### config.mk
export PLATFORM = asap7
export DESIGN_NAME = mul8_seq
export DESIGN_NICKNAME = d
export VERILOG_FILES = /design/src/rtl/mul8_seq.sv
export SDC_FILE = /design/constraint.sdc
export NUM_CORES = 1
export LEC_CHECK = 0
export ABC_AREA = 1
export BUFFER_PORTS_ARGS = -buffer_cell BUFx4_ASAP7_75t_R
export CORE_AREA = 1 1 13.1 13.3
export CORNER = WC
export DETAILED_ROUTE_END_ITERATION = 12
export DIE_AREA = 0 0 14.1 14.3
export HOLD_SLACK_MARGIN = 6.0
export PLACE_DENSITY = 0.72
export SYNTH_ARGS = -nofsm -noshare
export SYNTH_HDL_FRONTEND = slang
export SYNTH_SLANG_ARGS = --single-unit
### constraint.sdc
# times in ps, capacitances in fF
create_clock -name clk -period 1050 [get_ports clk]
set_clock_uncertainty 20 [all_clocks]
set_input_delay 157.5 -clock clk [delete_from_list [all_inputs] [get_ports clk]]
set_output_delay 157.5 -clock clk [all_outputs]
set_load 1 [all_outputs]
### src/rtl/mul8_seq.sv
// Sequential 8x8 unsigned shift-add multiplier, P = MC*MP (+ AD when MUL8_ADD_EN is defined).
// One multiplier bit per clock; start/busy/done handshake, 9 clocks from start edge to done.
module mul8_seq (
  input  logic        clk,
  input  logic        rst,
  input  logic        start,
  input  logic [7:0]  MC,
  input  logic [7:0]  MP,
`ifdef MUL8_ADD_EN
  input  logic [7:0]  AD,
`endif
  output logic [15:0] P,
  output logic        busy,
  output logic        done
);

  typedef enum logic [1:0] {
    IDLE = 2'd0,
    BUSY = 2'd1,
    DONE = 2'd2
  } state_t;

  state_t      r_state;
  state_t      w_next;
  logic [15:0] r_acc;
  logic [15:0] r_mcand;
  logic [15:0] r_p;
  logic [7:0]  r_mplier;
  logic [2:0]  r_cnt;
  logic [15:0] w_acc_init;
  logic [15:0] w_acc_sum;
  logic        w_load;
  logic        w_last;

`ifdef MUL8_ADD_EN
  assign w_acc_init = {8'h00, AD};
`else
  assign w_acc_init = '0;
`endif

  assign w_acc_sum = r_mplier[0] ? (r_acc + r_mcand) : r_acc;
  assign P         = r_p;

  always_comb begin
    w_next = r_state;
    busy   = 1'b0;
    done   = 1'b0;
    w_load = 1'b0;
    w_last = 1'b0;
    case (r_state)
      IDLE: begin
        if (start) begin
          w_load = 1'b1;
          w_next = BUSY;
        end
      end
      BUSY: begin
        busy = 1'b1;
        if (r_cnt == 3'd7) begin
          w_last = 1'b1;
          w_next = DONE;
        end
      end
      DONE: begin
        done = 1'b1;
        if (start) begin
          w_load = 1'b1;
          w_next = BUSY;
        end else begin
          w_next = IDLE;
        end
      end
      default: w_next = IDLE;
    endcase
  end

  always_ff @(posedge clk) begin
    if (rst) begin
      r_state  <= IDLE;
      r_acc    <= '0;
      r_mcand  <= '0;
      r_mplier <= '0;
      r_cnt    <= '0;
      r_p      <= '0;
    end else begin
      r_state <= w_next;
      if (w_load) begin
        r_acc    <= w_acc_init;
        r_mcand  <= {8'h00, MC};
        r_mplier <= MP;
        r_cnt    <= '0;
      end else if (r_state == BUSY) begin
        r_acc    <= w_acc_sum;
        r_mcand  <= {r_mcand[14:0], 1'b0};
        r_mplier <= {1'b0, r_mplier[7:1]};
        r_cnt    <= r_cnt + 3'd1;
      end
      // The final bit's partial product goes straight into P on the last BUSY edge.
      if (w_last) begin
        r_p <= w_acc_sum;
      end
    end
  end

endmodule

==> results of run 1 <==
per-layer routing:
layer	GRT usage [%]	part of all wire (%)	vias up
M6	0	0	0
M4	1.358	5.8	34
M2	16.75	42	2195
M5	1.961	2.5	0
M1	-	-	1664
M7	0	0	-
M3	13.56	50	175
worst max-delay path: cells and delay by family (launching register included):
family	cells	cell delay [ps]
buffers and inverters	3	233
DFF	1	112
and+or+nand+nor	1	120
registers in the layout, summed over array words and instances (netlist names):
name,cells
P,16
r_cnt,3
r_state,2
r_acc,16
r_mcand,16
r_mplier,8
report_power, final:
group | internal (mW) | switching [mW] | leakage, nW | total (mW)
Clock | 0.0290 | 0.0221 | 41.7 | 0.0511
Combinational | 0.0117 | 0.0149 | 660 | 0.0272
Sequential | 0.0576 | 0.00436 | 160 | 0.0621
cell type report:
type	count	area share, %
tap	90	3.827
clock inverter	5	0.6379
sequential	61	25.94
clock buffer	11	2.615
inverter	61	3.976
multi-input combinational	352	57.33
timing repair buffer	39	5.677
placed cells by master (no fill, tap or decap), drive strengths merged:
cell type | synthesis | final
AOI221 | 9 | 9
OA21 | 12 | 12
AOI22 | 1 | 1
OA211 | 9 | 9
AND2 | 14 | 14
OR2 | 2 | 2
OR3 | 3 | 3
MAJ | 1 | 1
NOR3 | 1 | 1
AO21 | 49 | 49
NOR2 | 67 | 67
AO31 | 1 | 1
NAND3 | 4 | 4
AOI21 | 59 | 59
XNOR2 | 13 | 13
OAI21 | 31 | 31
XOR2 | 23 | 23
NAND2 | 47 | 47
FA | 1 | 1
INV | 61 | 66
AND3 | 5 | 5
BUF | 43 | 50
DFFHQN | 61 | 61
through the flow:
stage	instances	hold slack (ps)	util, %
after floorplan	517	58.69	-
after global placement	603	62.38	45.34
after detailed placement	603	61.77	45.34
final	619	61.25	46.87
after global routing	619	64.25	46.87
after CTS	619	61.88	46.87
how the worst max path moves through the flow:
stage / slack (ps) / startpoint / endpoint
finish: 312 / r_state[1]$_SDFFE_PP0P_ / busy
global route: 292 / r_state[1]$_SDFFE_PP0P_ / busy
CTS: 311 / r_state[1]$_SDFFE_PP0P_ / busy
detailed placement: 416 / r_state[1]$_SDFFE_PP0P_ / busy
global placement: 424 / r_state[1]$_SDFFE_PP0P_ / busy
floorplan: 579 / r_mcand[1]$_SDFFE_PP0P_ / P[6]$_SDFFE_PP0P_
logic make-up (layout without fill, tap and decap cells):
logic type / after synthesis / after routing / share of synthesized area (%)
xor gates and xnor gates: 36 / 36 / 9.165
buffers and inverters: 104 / 116 / 11.16
and+or+nand+nor: 143 / 143 / 21.48
adders and majority gates: 2 / 2 / 0.5218
DFF: 61 / 61 / 27.68
AOI/OAI and AO/OA: 171 / 171 / 29.99
==> out/metrics.cfg, run 1 <==
[routing]
drt_wl_total_mm = 1.095
dr_total_vias = 4068
wl_m4_um = 64
drt_first_pass_iters = 2
drc_errors = 0
viasPerCell = 6.572
routedLengthm2_um = 459
wl_per_cell_um = 1.769
wl_m3_um = 545
final_antenna_net_count = 0
drtIter0Drc = 40

[cts]
postCtsSetupBuffers = 0
hold_buffers = 0
cts_resized = 0
cts-root-buf = BUFx4
insertion_delay_ps = 91
cts.sinks = 61
cts_tree = done
clk_pin_slew_ps = 35
cts_buffer_depth = 2
cts-buffers-inserted = 9
cts_max_level = 3

[power]
ir_drop_v = 0.0008022
power_mw = 0.1405
total_leakage_power_nw = 861.5
p_per_area_mw_per_mm2 = 2049

[synthesis]
synthTopCellsByCount = NOR2x1, DFFHQNx1, AOI21x1
synthTopCellsByArea = DFFHQNx1, AOI21x1, NOR2x1
synth_seq_cells = 61
synth.most_common_cell = NOR2x1
syn_inst = 517
syn_nets = 537
yosysSeqAreaShare_pct = 27.68
synth_cell_type_count = 31
ys.warnings.count = 1
synth-main-ff-cell = DFFHQNx1
syn_area_per_cell_um2 = 0.1243
syn_area_um2 = 64.27
async_reset_ff_share_pct = 0
synth_top_area_share_pct = 27.68
synth_area_leader_cell = DFFHQNx1

[placement]
hpwl_um = 883.7
dp_slack_ps = 415.9
place_congestion = 0.5538
dpl-instance-area_um2 = 66.34
portBuffers = 36

[finish]
area_growth_pct = 6.692
multi_input_area_um2 = 39.31
fill_cells = 737
design_area_um2 = 68.57
drive_above_1_share_pct = 26.84
layout.area.seq_um2 = 17.79
diodes = 0
final_nets = 544

[worst_setup_path]
cp_data_arrival_time_ps = 561
worstSetupPathType = register to output pin
startpoint_type = register
reg2regPathDepth = 6
r2r-end = r_mcand[5]$_SDFFE_PP0P_
end_kind = output pin
slowest_stage = BUFx2
ff2ff_setup_slack_ps = 446
required_ps = 873
critical-path-max-stage-delay_ps = 131
timing.rr.start = r_state[1]$_SDFFE_PP0P_
crit_fanout = 22
crit_path_cell_trace = INVx1, NOR2x1, BUFx2, BUFx4

[sta]
hold_violations = 0
tightest_slew_ps = 253.0
worst_slack_ps = 311.7
fin_setup_tns_ps = 0
fmax_mhz = 1354
rsz0062_at_grt = no
finalSetupViolCount = 0
period_minus_slack_ps = 738.3
timing.final.crit_share_pct = 70.32
maxSlewViolCount = 0
slew_headroom_pct = 20.95

[floorplanning]
num_rows = 45
die-height_um = 14.30
die_w_um = 14.10
core_region_area_um2 = 146.3
start_util_pct = 43.93
fp.dieArea_um2 = 201.6
pin_count = 37

[job]
cap_violations = 0

[worst_hold_path]
holdPathEnd = r_mcand[15]$_SDFFE_PP0P_
hp-class = register to register
hold_depth = 1
hold_start = r_mcand[15]$_SDFFE_PP0P_

[status]
outcome = completed

[grt]
grt_start_max_net_pins = 24
grt_pass1_wl_mm = 1.832
grt.overflow.total = 0
grt_pass1_vias = 3882
grt_usage_pct = 6.935

No activity file was read; power rests on OpenSTA's default activity.
==> run 2: changes to the inputs <==
- PLACE_DENSITY: 0.72 -> 0.74
- clock period: 1050 -> 635 ps (I/O delays scaled with it)
==> out/metrics.cfg, run 2 (same netlist as run 1, synthesis figures left out) <==
[status]
outcome = completed

[cts]
hold_buffers = 0  ; unchanged
cts_tree = done
insertion_delay_ps = 92  ; about the same
cts.sinks = 61  ; unchanged
cts-root-buf = BUFx4
cts_resized = 0  ; unchanged
cts_max_level = 3  ; unchanged
cts_buffer_depth = 2  ; unchanged
clk_pin_slew_ps = 35  ; about the same
cts-buffers-inserted = 9  ; unchanged
postCtsSetupBuffers = 0  ; unchanged

[worst_setup_path]
cp_top_family = buffers and inverters
critical-path-max-stage-delay_ps = 122  ; -9 ps
crit_path_cell_trace = INVx1, NOR2x1, BUFx2, BUFx4
cp_num_buf_inv = 3  ; unchanged
crit_fanout = 22  ; unchanged
startpoint_type = register
cp_data_arrival_time_ps = 467  ; -94 ps
timing.rr.start = r_mcand[1]$_SDFFE_PP0P_
slowest_stage = DFFHQNx1
cp-startpoint = r_state[1]$_SDFFE_PP0P_
required_ps = 520  ; -353 ps
end_kind = output pin
worstSetupPathType = register to output pin

[sta]
tightest_slew_ps = 198.1  ; -54.81 ps
timing.final.crit_share_pct = 91.67
slew_headroom_pct = 38.08  ; +17 points
rsz0062_at_grt = no
fin_setup_tns_ps = 0  ; unchanged
fmax_mhz = 1718
period_minus_slack_ps = 582.1
hold_violations = 0  ; unchanged
finalSetupViolCount = 0  ; unchanged
worst_slack_ps = 52.91  ; -258.8 ps
maxSlewViolCount = 0  ; unchanged

[finish]
mostFrequentLayoutCells = NOR2x1, DFFHQNx1, AOI21x1
layout.area.seq_um2 = 17.79  ; unchanged
layout.cells.non_filler = 626  ; +1.1%
design_area_um2 = 68.67  ; +0.15%
final_nets = 551  ; +1.3%
fill_cells = 731  ; -0.81%
diodes = 0  ; unchanged
layout_commonest_cell = NOR2x1
fin_util_pct = 46.94  ; +0.070 points
drive_above_1_share_pct = 27.80  ; +0.96 points
area_growth_pct = 6.851
multi_input_area_um2 = 39.31  ; unchanged

[power]
p_per_area_mw_per_mm2 = 3153  ; +54%
ir_drop_v = 0.0009229  ; +15%
total_leakage_power_nw = 861.3  ; about the same

[grt]
grt.overflow.total = 0  ; unchanged
grt_use_m2_pct = 17.51  ; +0.76 points
use_m3_pct = 13.75  ; +0.19 points
m4_usage_pct = 1.518  ; +0.16 points
grt_start_max_net_pins = 23  ; -4.2%
grt_pass1_wl_mm = 1.892  ; +3.3%
grt_busiest_layer = M2
grt_pass1_vias = 4035  ; +3.9%
grt_usage_pct = 7.246  ; +0.31 points

[floorplanning]
core_region_area_um2 = 146.3  ; unchanged
pin_count = 37  ; unchanged
die-height_um = 14.30  ; unchanged
fp.dieArea_um2 = 201.6  ; unchanged
start_util_pct = 43.93  ; unchanged
num_rows = 45  ; unchanged
die_w_um = 14.10  ; unchanged

[routing]
dr_total_vias = 4187  ; +2.9%
drt_first_pass_iters = 3  ; +1
viasPerCell = 6.688  ; +1.8%
drc_errors = 0  ; unchanged
final_antenna_net_count = 0  ; unchanged
drtIter0Drc = 77  ; +93%
wl_per_cell_um = 1.829  ; +3.4%
drt_wl_total_mm = 1.145  ; +4.6%

[placement]
portBuffers = 36  ; unchanged
dp_slack_ps = 132.2  ; -283.6 ps
dp.cells = 610  ; +1.2%
dpl-instance-area_um2 = 66.92  ; +0.88%
place_congestion = 0.5635  ; +1.8%
hpwl_um = 906.7  ; +2.6%

[worst_hold_path]
hold_start = MP[4]
hp-class = input port to register

[job]
cap_violations = 0  ; unchanged

-- run 2: changes by cell type in the layout (fill, tap and decap cells not counted) --
cell,previous run,this run
BUFx10,0,1
INVx6,1,2
BUFx6f,0,1
BUFx2,3,9
INVx3,3,1
BUFx24,2,0
INVx5,1,2
BUFx4f,0,1
-- run 2: through the flow --
step / power [mW] / hold slack [ps]
2_1_floorplan: 0.1490 / 58.69
3_3_place_gp: 0.1514 / 61.23
3_5_place_dp: 0.1519 / 62.36
4_1_cts: 0.2172 / 27.56
5_1_grt: 0.2225 / 26.05
6_report: 0.2165 / 29.42
-- run 2: final timing paths --
kind	endpoint	slack, ps	depth (start not counted)
setup / recovery	busy	53	4
hold / removal	r_mplier[4]$_SDFFE_PP0P_	29	3
setup reg to reg	P[6]$_SDFFE_PP0P_	127	10
hold reg to reg	r_mcand[15]$_SDFFE_PP0P_	62	1
-- run 2: final cells by class --
class,instances,share of cell area [%]
Sequential cell,61,25.90
Clock inverter,5,0.7431
Tap cell,90,3.822
Multi-Input combinational cell,352,57.24
Inverter,61,3.970
Clock buffer,11,1.805
Timing Repair Buffer,46,6.518
-- run 2: routing by layer --
layer  wire length (um)  vias up  part of all wire [%]
M4                   79       35                   6.9
M1                    -     1678                     -
M2                  487     2307                    43
M3                  542      167                    47
M5                   35        0                   3.1
M6                    0        0                     0
M7                    0        -                     0
-- run 2: worst reg2reg max path: stages (launching register included) --
cell and delay [ps]:
DFFHQNx1 105, INVx1 46, FAx1 58, INVx1 38
NAND2x1 37, NOR2x1 24, OAI21x1 40, XOR2x1 44
OAI21x1 24, NOR2x1 19, OA21x2 34
-- run 2: where the power goes --
part / switching [mW] / total, mW / internal, mW
Combinational: 0.0257 / 0.0462 / 0.0199
Sequential: 0.00666 / 0.102 / 0.0953
Clock: 0.0368 / 0.0682 / 0.0314
Total: 0.0691 / 0.216 / 0.147
==> run 3: changes to the inputs <==
- ABC_AREA: 1 -> not set
- CORE_AREA: 1 1 13.1 13.3 -> 1 1 12.6 12.8
- DIE_AREA: 0 0 14.1 14.3 -> 0 0 13.6 13.8
==> out/metrics.cfg, run 3 <==
[status]
outcome = completed

[sta]
timing.final.crit_share_pct = 91.08  ; -0.59 points
tightest_slew_ps = 232.0  ; +33.82 ps
maxSlewViolCount = 0  ; unchanged
hold_violations = 0  ; unchanged
rsz0062_at_grt = no
fmax_mhz = 1729  ; +0.64%
slew_headroom_pct = 27.51  ; -11 points
period_minus_slack_ps = 578.4  ; -3.730 ps
finalSetupViolCount = 0  ; unchanged
worst_slack_ps = 56.64  ; +3.730 ps
fin_setup_tns_ps = 0  ; unchanged

[cts]
cts-root-buf = BUFx4
cts_max_level = 3  ; unchanged
cts_buffer_depth = 2  ; unchanged
cts_tree = done
cts-buffers-inserted = 9  ; unchanged
hold_buffers = 0  ; unchanged
cts.sinks = 61  ; unchanged
insertion_delay_ps = 92  ; about the same
postCtsSetupBuffers = 0  ; unchanged
clk_pin_slew_ps = 38  ; +2 ps
cts_resized = 0  ; unchanged

[worst_setup_path]
slowest_stage = DFFHQNx1
worstSetupPathType = register to register
crit_path_cell_trace = NOR2x1, FAx1, MAJx2, OA211x2, OA31x2, XNOR2x2, OR3x1, XOR2x2, AND2x2
cp_data_arrival_time_ps = 629  ; +162 ps
end_kind = register
critical-path-max-stage-delay_ps = 111  ; -11 ps
timing.rr.start = r_acc[0]$_SDFFE_PP0P_
crit_fanout = 5  ; -77%
cp_top_family = simple AND/OR/NAND/NOR gates
required_ps = 686  ; +166 ps
startpoint_type = register
cp-startpoint = r_acc[0]$_SDFFE_PP0P_
cp_num_buf_inv = 0  ; -3

[synthesis]
synth_cell_type_count = 39  ; +26%
syn_nets = 498  ; -7.3%
syn_area_per_cell_um2 = 0.1231  ; -0.99%
synth_area_leader_cell = DFFHQNx1
synthTopCellsByCount = DFFHQNx1, INVx1, NAND2x1
synth_top_area_share_pct = 30.24  ; +2.6 points
async_reset_ff_share_pct = 0  ; unchanged
synth_seq_cells = 61  ; unchanged
ys.warnings.count = 1  ; unchanged
synth.most_common_cell = DFFHQNx1
syn_inst = 478  ; -7.5%
synthTopCellsByArea = DFFHQNx1, NAND2x1, AND2x2
synth-main-ff-cell = DFFHQNx1
yosysSeqAreaShare_pct = 30.24  ; +2.6 points
syn_area_um2 = 58.83  ; -8.5%

[finish]
layout_commonest_cell = DFFHQNx1
area_growth_pct = 8.476
mostFrequentLayoutCells = DFFHQNx1, INVx1, BUFx4
final_nets = 504  ; -8.5%
drive_above_1_share_pct = 39.26  ; +11 points
fill_cells = 690  ; -5.6%
layout.cells.non_filler = 575  ; -8.1%
fin_util_pct = 47.57  ; +0.63 points
diodes = 0  ; unchanged

[floorplanning]
fp.dieArea_um2 = 187.7  ; -6.9%
die-height_um = 13.80  ; -3.5%
num_rows = 43  ; -4.4%
pin_count = 37  ; unchanged
core_region_area_um2 = 134.2  ; -8.3%
die_w_um = 13.60  ; -3.5%
start_util_pct = 43.85  ; -0.078 points

[grt]
grt_usage_pct = 7.614  ; +0.37 points
grt.overflow.total = 0  ; unchanged
grt_pass1_wl_mm = 1.822  ; -3.7%
grt_start_max_net_pins = 36  ; +57%
grt_pass1_vias = 3811  ; -5.6%

[routing]
final_antenna_net_count = 0  ; unchanged
drt_first_pass_iters = 4  ; +1
drtIter0Drc = 133  ; +73%
viasPerCell = 7.165  ; +7.1%
wl_per_cell_um = 1.983  ; +8.4%
drc_errors = 0  ; unchanged
drt_wl_total_mm = 1.140  ; -0.44%
dr_total_vias = 4120  ; -1.6%

[placement]
dp_slack_ps = 64.06  ; -68.17 ps
place_congestion = 0.5528  ; -1.9%
dp.cells = 559  ; -8.4%
hpwl_um = 788.5  ; -13%
portBuffers = 36  ; unchanged

[power]
total_leakage_power_nw = 860.7  ; about the same
p_per_area_mw_per_mm2 = 3387  ; +7.4%
power_mw = 0.2162  ; -0.16%
ir_drop_v = 0.001377  ; +49%

[job]
cap_violations = 0  ; unchanged

[worst_hold_path]
hold_start = MP[3]
hp-class = input port to register

## run 3: cell types whose count changed after synthesis, sizes merged, moves of 14 or more
cell	before	now
AND2	14	32
AND3	5	19
AO21	49	20
AOI21	59	11
NOR2	67	12
OA211	9	24
OAI21	31	11
OR3	3	32
## run 3: worst reg2reg max path, delay by kind of cell (launching register included)
family / cells / stage delay (ps)
compound gates: 2 / 97
xor+xnor: 2 / 112
flops: 1 / 111
fa+ha+maj: 2 / 105
simple gates: 3 / 113
## run 3: cell type report
class / instances / area, um2 / area share [%]
Inverter: 52 / 2.289 / 3.587
Multi-Input combinational cell: 318 / 34.76 / 54.47
Clock buffer: 12 / 1.764 / 2.764
Sequential cell: 61 / 17.79 / 27.87
Tap cell: 86 / 2.508 / 3.930
Timing Repair Buffer: 42 / 4.112 / 6.443
Clock inverter: 4 / 0.5978 / 0.9367
## run 3: cells by family (layout without fill, tap and decap cells)
family          count (synthesis)  after routing  synth area share [%]
compound gates                110            110                 22.03
xor+xnor                       32             32                 8.897
buf+inv                        99            110                 10.68
fa+ha+maj                      14             14                 3.247
flops                          61             61                 30.24
simple gates                  162            162                 24.91
## run 3: power breakdown
group / total, mW / leakage, nW / internal (mW) / switching [mW]
clock network: 0.0832 / 39.7 / 0.0456 / 0.0376
registers: 0.0993 / 159 / 0.0940 / 0.00510
logic: 0.0336 / 662 / 0.0161 / 0.0169
total: 0.216 / 861 / 0.156 / 0.0595
## run 3: path summary, 6_finish.rpt
kind                                                 end  slack [ps]  cells after the start
worst min-delay path            r_mplier[3]$_SDFFE_PP0P_          26                      3
worst max register to register     r_acc[8]$_SDFFE_PP0P_          57                      9
worst max-delay path               r_acc[8]$_SDFFE_PP0P_          57                      9
worst min register to register  r_mplier[5]$_SDFFE_PP0P_          59                      1
## run 3: per-stage QoR
stage / instance area [um2] / hold WS [ps]
6_report: 63.82 / 26.10
5_1_grt: 63.82 / 21.55
4_1_cts: 63.82 / 25.52
3_5_place_dp: 61.45 / 60.52
3_3_place_gp: 61.45 / 56.91
2_1_floorplan: 58.83 / 54.47
## run 3: routing by layer
layer  track usage, %  routed length (um)  up-vias  part of all wire, %
M7                  0                   0        -                    0
M6                  0                   0        0                    0
M5              2.655                  34        0                  3.0
M4              1.769                  91       39                  8.0
M3              15.35                 569      217                   50
M2              17.32                 444     2252                   39
M1                  -                   -     1612                    -
